$ cat src/rtl/rand_request_arbiter_pkg.sv
// Shared types and defaults for the random-request arbiter slice.
// The state encodings are also exposed as fixed-width constants for older code that compares raw bits.
package rand_arb_pkg;

    localparam int RAND_SIZE_BITS = 8;
    localparam int RAND_N_REQ     = 4;

    localparam logic [2:0] ST_IDLE   = 3'd0;
    localparam logic [2:0] ST_RISE   = 3'd1;
    localparam logic [2:0] ST_SAMPLE = 3'd2;
    localparam logic [2:0] ST_FOLD   = 3'd3;
    localparam logic [2:0] ST_DONE   = 3'd4;

    typedef enum logic [2:0] {
        IDLE   = ST_IDLE,
        RISE   = ST_RISE,
        SAMPLE = ST_SAMPLE,
        FOLD   = ST_FOLD,
        DONE   = ST_DONE
    } rand_state_e;

    // Width needed to index n clients, kept at least 1 bit for the single-client case.
    function automatic int idx_bits(input int n);
        return (n > 1) ? $clog2(n) : 1;
    endfunction

endpackage

$ cat src/rtl/rand_request_arbiter_if.sv
// Client/generator bundle between the game clients, the random generator and the arbiter.
interface rand_request_arbiter_if #(
    parameter int SIZE_BITS = rand_arb_pkg::RAND_SIZE_BITS,
    parameter int N_REQ     = rand_arb_pkg::RAND_N_REQ
) ();

    logic [N_REQ-1:0]           req;
    logic [N_REQ*SIZE_BITS-1:0] limit;
    logic                       rise_out;
    logic [SIZE_BITS-1:0]       rand_in;
    logic [N_REQ-1:0]           ack;
    logic [SIZE_BITS-1:0]       rand_out;
    logic                       busy;

    modport master (
        output req, limit, rand_in,
        input  rise_out, ack, rand_out, busy
    );

    modport slave (
        input  req, limit, rand_in,
        output rise_out, ack, rand_out, busy
    );

endinterface

$ cat src/rtl/rand_request_arbiter_rr_arbiter.sv
// Combinational round-robin pick: first set request at or after ptr+1, wrapping modulo N_REQ.
module rr_arbiter
    import rand_arb_pkg::*;
#(
    parameter int N_REQ = RAND_N_REQ,
    parameter int IDX_W = idx_bits(RAND_N_REQ)
) (
    input  logic [N_REQ-1:0] req,
    input  logic [IDX_W-1:0] ptr,
    output logic [N_REQ-1:0] grant,
    output logic [IDX_W-1:0] grant_idx,
    output logic             any
);

    logic [IDX_W-1:0] cand;

    always_comb begin
        grant     = '0;
        grant_idx = '0;
        any       = 1'b0;
        cand      = '0;
        for (int unsigned i = 1; i <= N_REQ; i++) begin
            cand = IDX_W'((32'(ptr) + i) % N_REQ);
            if (!any && req[cand]) begin
                any         = 1'b1;
                grant[cand] = 1'b1;
                grant_idx   = cand;
            end
        end
    end

endmodule

$ cat src/rtl/rand_request_arbiter.sv
// Shares one latch-on-rise random generator among N_REQ clients: round-robin grant,
// pulse rise, capture, fold into [0, limit] by repeated subtraction, then ack.
module rand_request_arbiter
    import rand_arb_pkg::*;
#(
    parameter int SIZE_BITS = RAND_SIZE_BITS,
    parameter int N_REQ     = RAND_N_REQ
) (
    input logic                   clk,
    input logic                   resetN,
    rand_request_arbiter_if.slave bus
);

    localparam int IDX_W = idx_bits(N_REQ);

    rand_state_e          state;
    logic [IDX_W-1:0]     ptr;
    logic [IDX_W-1:0]     pick_idx;
    logic [N_REQ-1:0]     pick_grant;
    logic                 pick_any;
    logic [N_REQ-1:0]     grant_oh;
    logic [SIZE_BITS-1:0] lim_pick;
    logic [SIZE_BITS-1:0] lim_q;
    logic [SIZE_BITS-1:0] work;
    logic [SIZE_BITS-1:0] rand_q;
    logic [SIZE_BITS:0]   lim_p1;
    logic [SIZE_BITS-1:0] fold_nxt;

    rr_arbiter #(
        .N_REQ (N_REQ),
        .IDX_W (IDX_W)
    ) u_rr (
        .req       (bus.req),
        .ptr       (ptr),
        .grant     (pick_grant),
        .grant_idx (pick_idx),
        .any       (pick_any)
    );

    always_comb begin
        lim_pick = '0;
        for (int unsigned i = 0; i < N_REQ; i++) begin
            if (pick_grant[i]) lim_pick = bus.limit[i*SIZE_BITS +: SIZE_BITS];
        end
    end

    // L+1 needs the extra bit so that a full-range limit cannot wrap to zero.
    assign lim_p1   = {1'b0, lim_q} + (SIZE_BITS+1)'(1);
    assign fold_nxt = SIZE_BITS'({1'b0, work} - lim_p1);

    always_ff @(posedge clk or negedge resetN) begin
        if (!resetN) begin
            state    <= IDLE;
            ptr      <= IDX_W'(N_REQ - 1);
            grant_oh <= '0;
            lim_q    <= '0;
            work     <= '0;
            rand_q   <= '0;
        end else begin
            case (state)
                IDLE: begin
                    if (pick_any) begin
                        grant_oh <= pick_grant;
                        lim_q    <= lim_pick;
                        ptr      <= pick_idx;
                        state    <= RISE;
                    end
                end
                RISE:   state <= SAMPLE;
                SAMPLE: begin
                    work  <= bus.rand_in;
                    state <= FOLD;
                end
                FOLD: begin
                    if (work > lim_q) begin
                        work <= fold_nxt;
                    end else begin
                        rand_q <= work;
                        state  <= DONE;
                    end
                end
                DONE:    state <= IDLE;
                default: state <= IDLE;
            endcase
        end
    end

    assign bus.rise_out = (state == RISE);
    assign bus.busy     = (state != IDLE);
    assign bus.ack      = (state == DONE) ? grant_oh : '0;
    assign bus.rand_out = rand_q;

endmodule

$ cat src/flat_wrapper.sv
// flat-port wrapper written by rule: the top's interface ports become plain ports
module rand_request_arbiter_flat import rand_arb_pkg::*;
#(
    parameter int SIZE_BITS = RAND_SIZE_BITS,
    parameter int N_REQ     = RAND_N_REQ
)
  (clk, resetN, bus_req, bus_limit, bus_rand_in, bus_rise_out, bus_ack, bus_rand_out, bus_busy);
  rand_request_arbiter_if #(.SIZE_BITS(SIZE_BITS), .N_REQ(N_REQ)) bus_i ();
  input logic clk;
  input logic resetN;
  input wire logic [$bits(bus_i.req)-1:0] bus_req;
  input wire logic [$bits(bus_i.limit)-1:0] bus_limit;
  input wire logic [$bits(bus_i.rand_in)-1:0] bus_rand_in;
  output wire logic [$bits(bus_i.rise_out)-1:0] bus_rise_out;
  output wire logic [$bits(bus_i.ack)-1:0] bus_ack;
  output wire logic [$bits(bus_i.rand_out)-1:0] bus_rand_out;
  output wire logic [$bits(bus_i.busy)-1:0] bus_busy;
  assign bus_i.req = bus_req;
  assign bus_i.limit = bus_limit;
  assign bus_i.rand_in = bus_rand_in;
  assign bus_rise_out = bus_i.rise_out;
  assign bus_ack = bus_i.ack;
  assign bus_rand_out = bus_i.rand_out;
  assign bus_busy = bus_i.busy;
  rand_request_arbiter #(.SIZE_BITS(SIZE_BITS), .N_REQ(N_REQ)) u_core (.clk(clk), .resetN(resetN), .bus(bus_i));
endmodule
$ cat config.mk
export PLATFORM = asap7
export DESIGN_NAME = rand_request_arbiter_flat
export DESIGN_NICKNAME = d
export VERILOG_FILES = /design/src/rtl/rand_request_arbiter_pkg.sv /design/src/rtl/rand_request_arbiter_if.sv /design/src/rtl/rand_request_arbiter_rr_arbiter.sv /design/src/rtl/rand_request_arbiter.sv /design/src/flat_wrapper.sv
export SDC_FILE = /design/constraint.sdc
export NUM_CORES = 1
export LEC_CHECK = 0
export BUFFER_PORTS_ARGS = -buffer_cell BUFx2_ASAP7_75t_R
export CAP_MARGIN = 20
export CORE_MARGIN = 1
export CORE_UTILIZATION = 28
export CORNER = BC
export CTS_CLUSTER_DIAMETER = 30
export DETAILED_ROUTE_END_ITERATION = 10
export PLACE_DENSITY = 0.46
export SYNTH_ARGS = -nofsm -noshare
export SYNTH_HDL_FRONTEND = slang
export SYNTH_SLANG_ARGS = --single-unit
$ cat constraint.sdc
# times in ps, capacitances in fF
create_clock -name clk -period 534 [get_ports clk]
set_input_delay 26.7 -clock clk [delete_from_list [all_inputs] [get_ports clk]]
set_output_delay 26.7 -clock clk [all_outputs]
set_load 10 [all_outputs]
==> flow_summary_export.csv, run 1 <==
group,metric,value,unit
status,status,"completed",
critical_path,startpoint_type,"flop",
critical_path,rr_startpoint,"u_core.work[0]",
critical_path,cp.arrival,291,ps
sta,hold_viol_final,0,
cts,clkLatencyLatePin,42,ps
synthesis,yosys.area_share.xor_xnor,5.42,%
critical_path,critical_path_class,"flop to flop",
global_routing,grt_pass1_vias,2506,
route,dr.first_iter.drc_count,53,
synthesis,ys_types,37,
cts,cts.sinks,33,
cts,cts.repair.resized,0,
pwr,p_int,0.000519,W
place,dp_slack,271,ps
sta,finalSetupViolCount,0,
floorplan,fp.dieW,13.3,um
synthesis,synth-simple-area-share,18.6,%
pwr,combPwrFrac,65.7,%
final_layout,fin_nets,404,
global_routing,grt_pass1_wl,1230,um
route,wl_per_cell,1.72,um
sta,worst_pin_slew,112,ps
final_layout,n_antenna_cell,0,
floorplan,ios,60,
route,ant_nets,0,
route,drtPass1Iterations,4,
worst_hold_path,min_path_type,"input port to asynchronous set/reset pin",
route,via_per_inst,5.95,
sta,timing.final.crit_period,264,ps
pwr,p_per_area,21000,nW/um^2
critical_path,cp_slowest_stage_delay,55,ps
sta,setup_tns,0,ps
floorplan,start_util,28.6,%
place,dp_hpwl,593,um
sta,period_share,49.4,%
pwr,switching_share,43.1,%
place,port-buffer-count,59,
critical_path,cp.depth,11,
critical_path,cp_cell_sequence,"INVx1 -> NAND2x1 -> FAx1 -> INVx1 -> FAx1 -> MAJx2 -> AO21x1 -> AOI22x1 -> XNOR2x2 -> OA21x2 -> OAI22x1",
synthesis,yosys_warnings,1,
floorplan,coreArea,124,sq um
cts,postCtsSetupRepairBufs,0,
final_layout,final_util,35.0,%
synthesis,synth_comb_area_leader,"compound AO/OA/AOI/OAI gates",
cts,clk_pin_slew,18,ps
route,drc,0,
synthesis,synth_fa_ha_area_share,2.83,%
critical_path,rr_worst_depth,11,
pwr,p_clk_share,7.9,%
pwr,seqPwrFrac,26.4,%
cts,clk_path_buf_depth,2,
critical_path,crit_required,561,ps
sta,max_slew_margin,65.1,%
flow_run,cap_violations,0,
route,wirelength,755,um
floorplan,rows,41,
global_routing,grt_start_max_net_pins,34,
synthesis,synthCells,268,
floorplan,die_area,176,sq um
sta,timing.final.ws_setup,270,ps
global_routing,gr-total-overflow,0,
critical_path,path_max_fanout,4,
critical_path,slowest_stage,"DFFASRHQNx1",
critical_path,r2r_setup_slack,270,ps
synthesis,synth_seq_area_share,35.2,%
synthesis,syn_area,35.5,sq um
pwr,ir_drop,6990,uV
sta,max_freq,3790,MHz
critical_path,path_buf_inv,2,
synthesis,synth_ff_type,"DFFASRHQNx1",
synthesis,synth-compound-area-share,31.1,%
synthesis,avgSynthCellArea,0.132,sq um
critical_path,crit_family,"adder cells",
global_routing,grt_usage,5.35,%
final_layout,drive_gt1_share,43.0,%
cts,cts_buffers,5,
critical_path,r2r-end,"u_core.work[7]",
critical_path,end_kind,"flop",
floorplan,die_h,13.3,um
synthesis,async_reset_ff_share,100,%
place,gp_congestion,0.548,
pwr,power,0.000913,W
cts,cts_tree,"done",
cts,cts-root-buf,"BUFx4",
cts,htree_levels,2,
pwr,p_leak,22.1,nW
sta,maxSlewViolCount,0,
cts,hold_buffers,0,
synthesis,ys_ff_latch,33,
route,vias,2604,
final_layout,area_growth,22.7,%
pwr,switchingPower,0.000394,W
sta,fin_skew,2.41,ps
sta,grt_setup_unrepaired,"false",
[layer usage]
layer,up-vias,routed length [um],track usage (%),share of wire [%]
M1,1060,-,-,-
M2,1430,348,13.3,46
M3,96,329,9.57,44
M4,18,52,1.84,6.9
M5,0,24,1.66,3.2
M6,0,0,0,0
M7,-,0,0,0
[cell usage in the layout, fill, tap and decap left out, types with 8 or more instances in the layout]
cell         count
OA21x2          37
XOR2x2          10
BUFx2           59
AO21x1          31
AND2x2          12
INVx1           32
NOR2x1           8
AND3x1           9
AO222x2          8
DFFASRHQNx1     33
NAND2x1         32
TIEHIx1         33
[cell usage after synthesis (2+ instances only)]
| cell | number | area share, % |
|---|---|---|
| AO222x2 | 8 | 3.9 |
| OR2x2 | 4 | 0.99 |
| INVx1 | 32 | 3.9 |
| OA21x2 | 37 | 11 |
| AO21x1 | 31 | 7.6 |
| DFFASRHQNx1 | 33 | 35 |
| OA211x2 | 2 | 0.66 |
| AND2x2 | 12 | 3.0 |
| OR3x1 | 4 | 0.99 |
| NOR2x1 | 8 | 2.0 |
| AOI211x1 | 2 | 0.99 |
| BUFx2 | 9 | 1.8 |
| OA22x2 | 2 | 0.82 |
| MAJx2 | 3 | 1.1 |
| XNOR2x2 | 2 | 0.90 |
| NAND2x1 | 32 | 7.9 |
| XOR2x2 | 10 | 4.5 |
| FAx1 | 3 | 1.7 |
| AO221x1 | 2 | 0.82 |
| AOI21x1 | 5 | 1.6 |
| AND3x1 | 9 | 2.2 |
| OR4x1 | 3 | 0.86 |
[worst max path at each step]
stage                         startpoint                endpoint
after CTS                 u_core.work[0]  u_core.bus.rand_out[6]
after floorplan           u_core.work[0]          u_core.work[7]
after global placement    u_core.work[0]  u_core.bus.rand_out[2]
after detailed placement  u_core.work[0]  u_core.bus.rand_out[1]
final                     u_core.work[0]          u_core.work[7]
after global routing      u_core.work[0]  u_core.bus.rand_out[6]
[sequential cells by signal, indices dropped and copies added, names as in the netlist]
| register | count |
|---|---|
| u_core.bus.rand_out | 8 |
| u_core.lim_q | 8 |
| u_core.work | 8 |
| u_core.grant_oh | 4 |
| u_core.state | 3 |
| u_core.ptr | 2 |
[through the flow]
step / hold WS [ps] / area, sq um / cells
2_1_floorplan: 0.908 / 36.9 / 300
3_3_place_gp: 49.1 / 42.7 / 430
3_5_place_dp: 49.1 / 42.7 / 430
4_1_cts: 5.34 / 43.6 / 438
5_1_grt: 7.50 / 43.6 / 438
6_report: 3.36 / 43.6 / 438
[area by class of cell]
cell class	count	area (sq um)
tap	82	2.39
clock buffer	6	0.744
clock inverter	2	0.146
multi-input combinational	190	20.6
timing repair buffer	59	4.30
tie	33	1.44
sequential	33	12.5
fill	635	80.8
inverter	33	1.46
[cells by family after synthesis]
| family | after synthesis |
|---|---|
| AND/OR/NAND/NOR | 74 |
| buffers and inverters | 44 |
| other | 1 |
| AO/OA/AOI/OAI | 98 |
| adder cells (fa/ha/maj) | 6 |
| flip-flops | 33 |
| XOR/XNOR | 12 |
[power groups by stage]
| stage | clock (W) | combinational [W] | sequential, W |
|---|---|---|---|
| 2_1_floorplan | 0 | 0.000564 | 0.000226 |
| 3_3_place_gp | 0 | 0.000601 | 0.000243 |
| 3_5_place_dp | 0 | 0.000603 | 0.000244 |
| 4_1_cts | 0.0000735 | 0.000605 | 0.000241 |
| 5_1_grt | 0.0000760 | 0.000628 | 0.000246 |
| 6_report | 0.0000723 | 0.000600 | 0.000241 |
[worst register-to-register path: stages, from the launching register on]
cell and delay, ps:
DFFASRHQNx1 55, INVx1 12, NAND2x1 13, FAx1 20
INVx1 17, FAx1 21, MAJx2 26, AO21x1 18
AOI22x1 11, XNOR2x2 28, OA21x2 18, OAI22x1 10
(Power assumes the default switching activity.)
==> run 2, diff against run 1 <==
Settings changed: PLACE_DENSITY 0.46 to 0.48.
Clock period 534 ps to 230 ps, I/O delays scaled along.
==> flow_summary_export.csv, run 2 (synthesis results as in run 1) <==
group,metric,value,unit
pwr,power,0.00227,W
global_routing,gr-total-overflow,0,
final_layout,final_common_cell,"BUFx2",
floorplan,die_h,13.3,um
final_layout,n_antenna_cell,0,
sta,max_slew_margin,65.0,%
route,dr.first_iter.drc_count,29,
status,failed_checks,"hold timing, setup timing",
cts,cts_tree,"done",
place,dpl_cell_area,44.7,sq um
final_layout,multi_input_area,20.8,sq um
sta,setup_tns,-10.7,ps
cts,cts.sinks,33,
place,dp_hpwl,604,um
critical_path,path_buf_inv,2,
sta,period_share,105,%
route,drc,0,
route,dr_wl_m3,349,um
critical_path,cp.arrival,267,ps
floorplan,rows,41,
sta,fin_skew,2.12,ps
route,drtPass1Iterations,4,
critical_path,r2r_setup_slack,-11,ps
route,vias,2806,
floorplan,fp.dieW,13.3,um
cts,cts-root-buf,"BUFx4",
route,via_per_inst,5.87,
flow_run,cap_violations,0,
final_layout,area_growth,32.9,%
final_layout,num-fill-cells,659,
sta,hold_viol_final,3,
final_layout,regArea,12.5,sq um
sta,timing.final.ws_setup,-10.7,ps
pwr,p_leak,25.0,nW
critical_path,crit_family,"adder cells",
pwr,p_per_area,48100,nW/um^2
route,wl_m2,338,um
floorplan,start_util,28.6,%
cts,htree_levels,2,
sta,grt_setup_unrepaired,"true",
sta,finalSetupViolCount,1,
final_layout,drive_gt1_share,49.7,%
global_routing,grt_usage,5.37,%
sta,hold_ws,-1.74,ps
critical_path,rr_startpoint,"u_core.work[0]",
critical_path,critical_path_class,"flop to flop",
route,m4_wirelength,67,um
critical_path,end_kind,"flop",
cts,clkLatencyLatePin,40,ps
cts,cts_buffers,5,
cts,clk_pin_slew,15,ps
critical_path,cp_cell_sequence,"INVx1 -> NAND2x1 -> FAx1 -> INVx1 -> FAx1 -> MAJx2 -> AO21x1 -> AOI22x1 -> XNOR2x2 -> OA21x2 -> OAI22x1",
critical_path,crit_required,256,ps
final_layout,finalInstanceArea,47.2,sq um
sta,worst_pin_slew,112,ps
critical_path,path_max_fanout,2,
place,dp_slack,-9.04,ps
pwr,ir_drop,17900,uV
critical_path,slowest_stage,"DFFASRHQNx1",
cts,clk_path_buf_depth,2,
floorplan,die_area,176,sq um
critical_path,rr_worst_depth,11,
global_routing,grt_pass1_wl,1240,um
final_layout,fin_nets,445,
floorplan,coreArea,124,sq um
critical_path,startpoint_type,"flop",
critical_path,r2r-end,"u_core.work[7]",
sta,maxSlewViolCount,0,
route,wirelength,775,um
final_layout,final_cell_mix,"BUFx2, OA21x2, DFFASRHQNx1, TIEHIx1, INVx1",
global_routing,grt_pass1_vias,2610,
route,ant_nets,0,
route,wl_per_cell,1.62,um
global_routing,grt_start_max_net_pins,34,
place,gp_congestion,0.537,
worst_hold_path,min_path_type,"input port to asynchronous set/reset pin",
sta,timing.final.crit_period,241,ps
sta,max_freq,4150,MHz
status,status,"complete, but fails checks",
critical_path,cp_slowest_stage_delay,43,ps
floorplan,ios,60,
place,port-buffer-count,59,
run 2: cell types whose count changed in the layout (fill, tap and decap cells not counted), sizes merged:
| cell | delta |
|---|---|
| BUF | +42 |
| INV | -2 |
run 2: per-stage QoR:
step	instances	hold WS, ps	util [%]
detailed placement	452	34.1	36.0
finish	478	-1.74	38.0
global placement	452	34.3	36.0
CTS	475	0.813	37.5
global route	478	0.891	38.0
floorplan	300	-14.3	-
run 2: what timing repair did:
| item | 4_1_cts | 5_1_grt |
|---|---|---|
| pin swaps | 0 | 3 |
| hold endpoints to repair | 46 | 0 |
| setup buffers | 0 | 1 |
| gates resized for setup | 0 | 7 |
| hold buffers | 16 | 0 |
| endpoints found under the setup margin | 2 | 6 |
| cloned | 0 | 2 |
run 2: layout make-up:
| cell class | count | share of cell area, % |
|---|---|---|
| Timing Repair Buffer | 100 | 16.6 |
| Multi-Input combinational cell | 190 | 44.1 |
| Inverter | 33 | 3.09 |
| Tap cell | 82 | 5.07 |
| Clock buffer | 7 | 1.61 |
| Sequential cell | 33 | 26.5 |
| Tie cell | 33 | 3.06 |
run 2: worst register-to-register path, stage delays in order (launching register included):
cell and delay, ps:
DFFASRHQNx1 43, INVx1 9, NAND2x1 11, FAx1 20
INVx1 15, FAx1 20, MAJx2 25, AO21x1 18
AOI22x1 11, XNOR2x2 28, OA21x2 18, OAI22x1 10
run 2: metal layers:
metal	GRT usage, %	share of wire, %	vias up
M5	1.49	2.5	0
M2	13.1	44	1528
M4	2.27	8.6	16
M6	0	0	0
M1	-	-	1141
M7	0	0	-
M3	9.62	45	121
run 2: worst max-delay path by stage:
stage                   startpoint        endpoint  slack (ps)  cells past startpoint
floorplan           u_core.work[0]  u_core.work[7]         -18                     11
global placement    u_core.work[0]  u_core.work[7]          -6                     11
detailed placement  u_core.work[0]  u_core.work[7]          -9                     11
CTS                 u_core.work[0]  u_core.work[7]         -12                     11
global route        u_core.work[0]  u_core.work[7]         -18                     11
finish              u_core.work[0]  u_core.work[7]         -11                     11
run 2: where the power goes:
| group | internal (W) | switching [W] | total [W] |
|---|---|---|---|
| Combinational | 0.000850 | 0.000765 | 0.00161 |
| Sequential | 0.000398 | 0.000112 | 0.000510 |
| Clock | 0.0000770 | 0.0000690 | 0.000146 |
==> run 3, diff against run 2 <==
Settings changed: GPL_TIMING_DRIVEN set to 0.
==> flow_summary_export.csv, run 3 (synthesis results as in run 1) <==
group,metric,value,unit
place,dp_hpwl,606,um
route,drtPass1Iterations,4,
route,drc,0,
floorplan,die_area,176,sq um
pwr,power,0.00228,W
worst_hold_path,min_path_type,"input port to flop",
status,failed_checks,"setup timing",
cts,clk_pin_slew,16,ps
critical_path,crit_family,"adder cells",
worst_hold_path,worstHoldStart,"bus_req[3]",
final_layout,regArea,12.5,sq um
pwr,p_per_area,48400,nW/um^2
critical_path,crit_required,259,ps
critical_path,critical_path_class,"flop to flop",
pwr,p_leak,25.0,nW
global_routing,grt_start_max_net_pins,34,
place,port-buffer-count,56,
floorplan,rows,41,
place,dp_slack,-31.2,ps
route,via_per_inst,5.89,
floorplan,coreArea,124,sq um
sta,timing.final.ws_setup,-14.9,ps
sta,finalSetupViolCount,17,
status,status,"complete, but fails checks",
sta,period_share,106,%
cts,clk_path_buf_depth,2,
floorplan,start_util,28.6,%
route,ant_nets,0,
floorplan,die_h,13.3,um
sta,grt_setup_unrepaired,"true",
final_layout,n_antenna_cell,0,
sta,worst_pin_slew,122,ps
floorplan,ios,60,
critical_path,cp.arrival,274,ps
worst_hold_path,whs_path_depth,3,
critical_path,r2r_setup_slack,-15,ps
sta,maxSlewViolCount,0,
final_layout,final_cell_mix,"BUFx2, OA21x2, DFFASRHQNx1, TIEHIx1, INVx1",
final_layout,drive_gt1_share,49.6,%
critical_path,cp-startpoint,"u_core.work[0]",
cts,cts-root-buf,"BUFx4",
final_layout,multi_input_area,20.8,sq um
critical_path,rr_startpoint,"u_core.work[0]",
critical_path,cp_slowest_stage_delay,46,ps
critical_path,r2r-end,"u_core.work[5]",
critical_path,path_max_fanout,2,
final_layout,num-fill-cells,667,
critical_path,rr_worst_depth,11,
critical_path,cp_cell_sequence,"INVx1 -> NAND2x1 -> FAx1 -> BUFx3 -> MAJx2 -> MAJx2 -> FAx1 -> XOR2x2 -> AND2x2 -> AO21x1 -> OA21x2",
cts,htree_levels,2,
floorplan,fp.dieW,13.3,um
cts,cts.sinks,33,
route,dr.first_iter.drc_count,22,
route,vias,2811,
sta,timing.final.crit_period,245,ps
cts,cts_tree,"done",
critical_path,slowest_stage,"DFFASRHQNx1",
sta,max_slew_margin,62.0,%
sta,max_freq,4080,MHz
critical_path,startpoint_type,"flop",
route,wl_per_cell,1.66,um
sta,hold_viol_final,0,
flow_run,cap_violations,0,
sta,fin_skew,2.75,ps
place,gp_congestion,0.546,
final_layout,fin_nets,443,
critical_path,end_kind,"flop",
cts,clkLatencyLatePin,41,ps
critical_path,path_buf_inv,2,
final_layout,final_common_cell,"BUFx2",
global_routing,grt_pass1_vias,2706,
final_layout,area_growth,32.6,%
route,wirelength,790,um
global_routing,grt_usage,5.61,%
worst_hold_path,holdPathEnd,"u_core.ptr[0]",
pwr,ir_drop,18500,uV
cts,cts_buffers,5,
global_routing,gr-total-overflow,0,
global_routing,grt_pass1_wl,1280,um
## run 3: cell count changes in the layout (fill, tap and decap cells not counted)
cell and delta:
BUFx3 -12, BUFx2 +8, BUFx6f +2, INVx3 +1
## run 3: worst max-delay path by stage
stage	end	cells past startpoint
floorplan	u_core.work[7]	11
global placement	u_core.work[7]	11
detailed placement	u_core.work[7]	11
CTS	u_core.work[7]	11
global route	u_core.work[7]	11
finish	u_core.work[5]	11
## run 3: layout make-up
class	count	share of cell area (%)
Tie cell	33	3.07
Clock buffer	7	1.61
Inverter	33	3.10
Buffer	11	2.01
Multi-Input combinational cell	190	44.2
Sequential cell	33	26.6
Clock inverter	1	0.155
Timing Repair Buffer	87	14.2
Tap cell	82	5.08
## run 3: metal layers
metal	vias up	GRT usage, %	routed length, um
M7	-	0	0
M3	110	10.8	373
M5	0	1.40	17
M2	1546	12.8	329
M1	1139	-	-
M4	16	2.54	69
M6	0	0	0
## run 3: power by group
part | switching (W) | internal (W)
clock | 0.0000772 | 0.0000792
sequential | 0.000134 | 0.000398
combinational | 0.000747 | 0.000844
## run 3: tightest hold or removal path, cell delays in order
cell and delay (ps):
BUFx2 17, OA21x2 18, AO21x1 13
## run 3: what timing repair did
action                                  4_1_cts  5_1_grt
hold buffers                                 16        1
setup buffers                                12        0
endpoints found under the setup margin       17       17
resized for setup                             2        4
pin swaps                                     3        3
gates cloned                                  1        1
hold endpoints to repair                     46        1
## run 3: per-stage QoR
step | cells | utilization, % | setup TNS, ps | cell area [sq um] | hold slack (ps)
4_1_cts | 475 | 37.6 | -157 | 46.7 | 0.210
3_5_place_dp | 438 | 34.9 | -440 | 43.4 | 34.2
3_3_place_gp | 438 | 34.9 | -427 | 43.4 | 35.1
5_1_grt | 477 | 37.9 | -301 | 47.1 | 5.13
2_1_floorplan | 300 | - | -156 | 36.9 | -14.3
6_report | 477 | 37.9 | -164 | 47.1 | 5.61
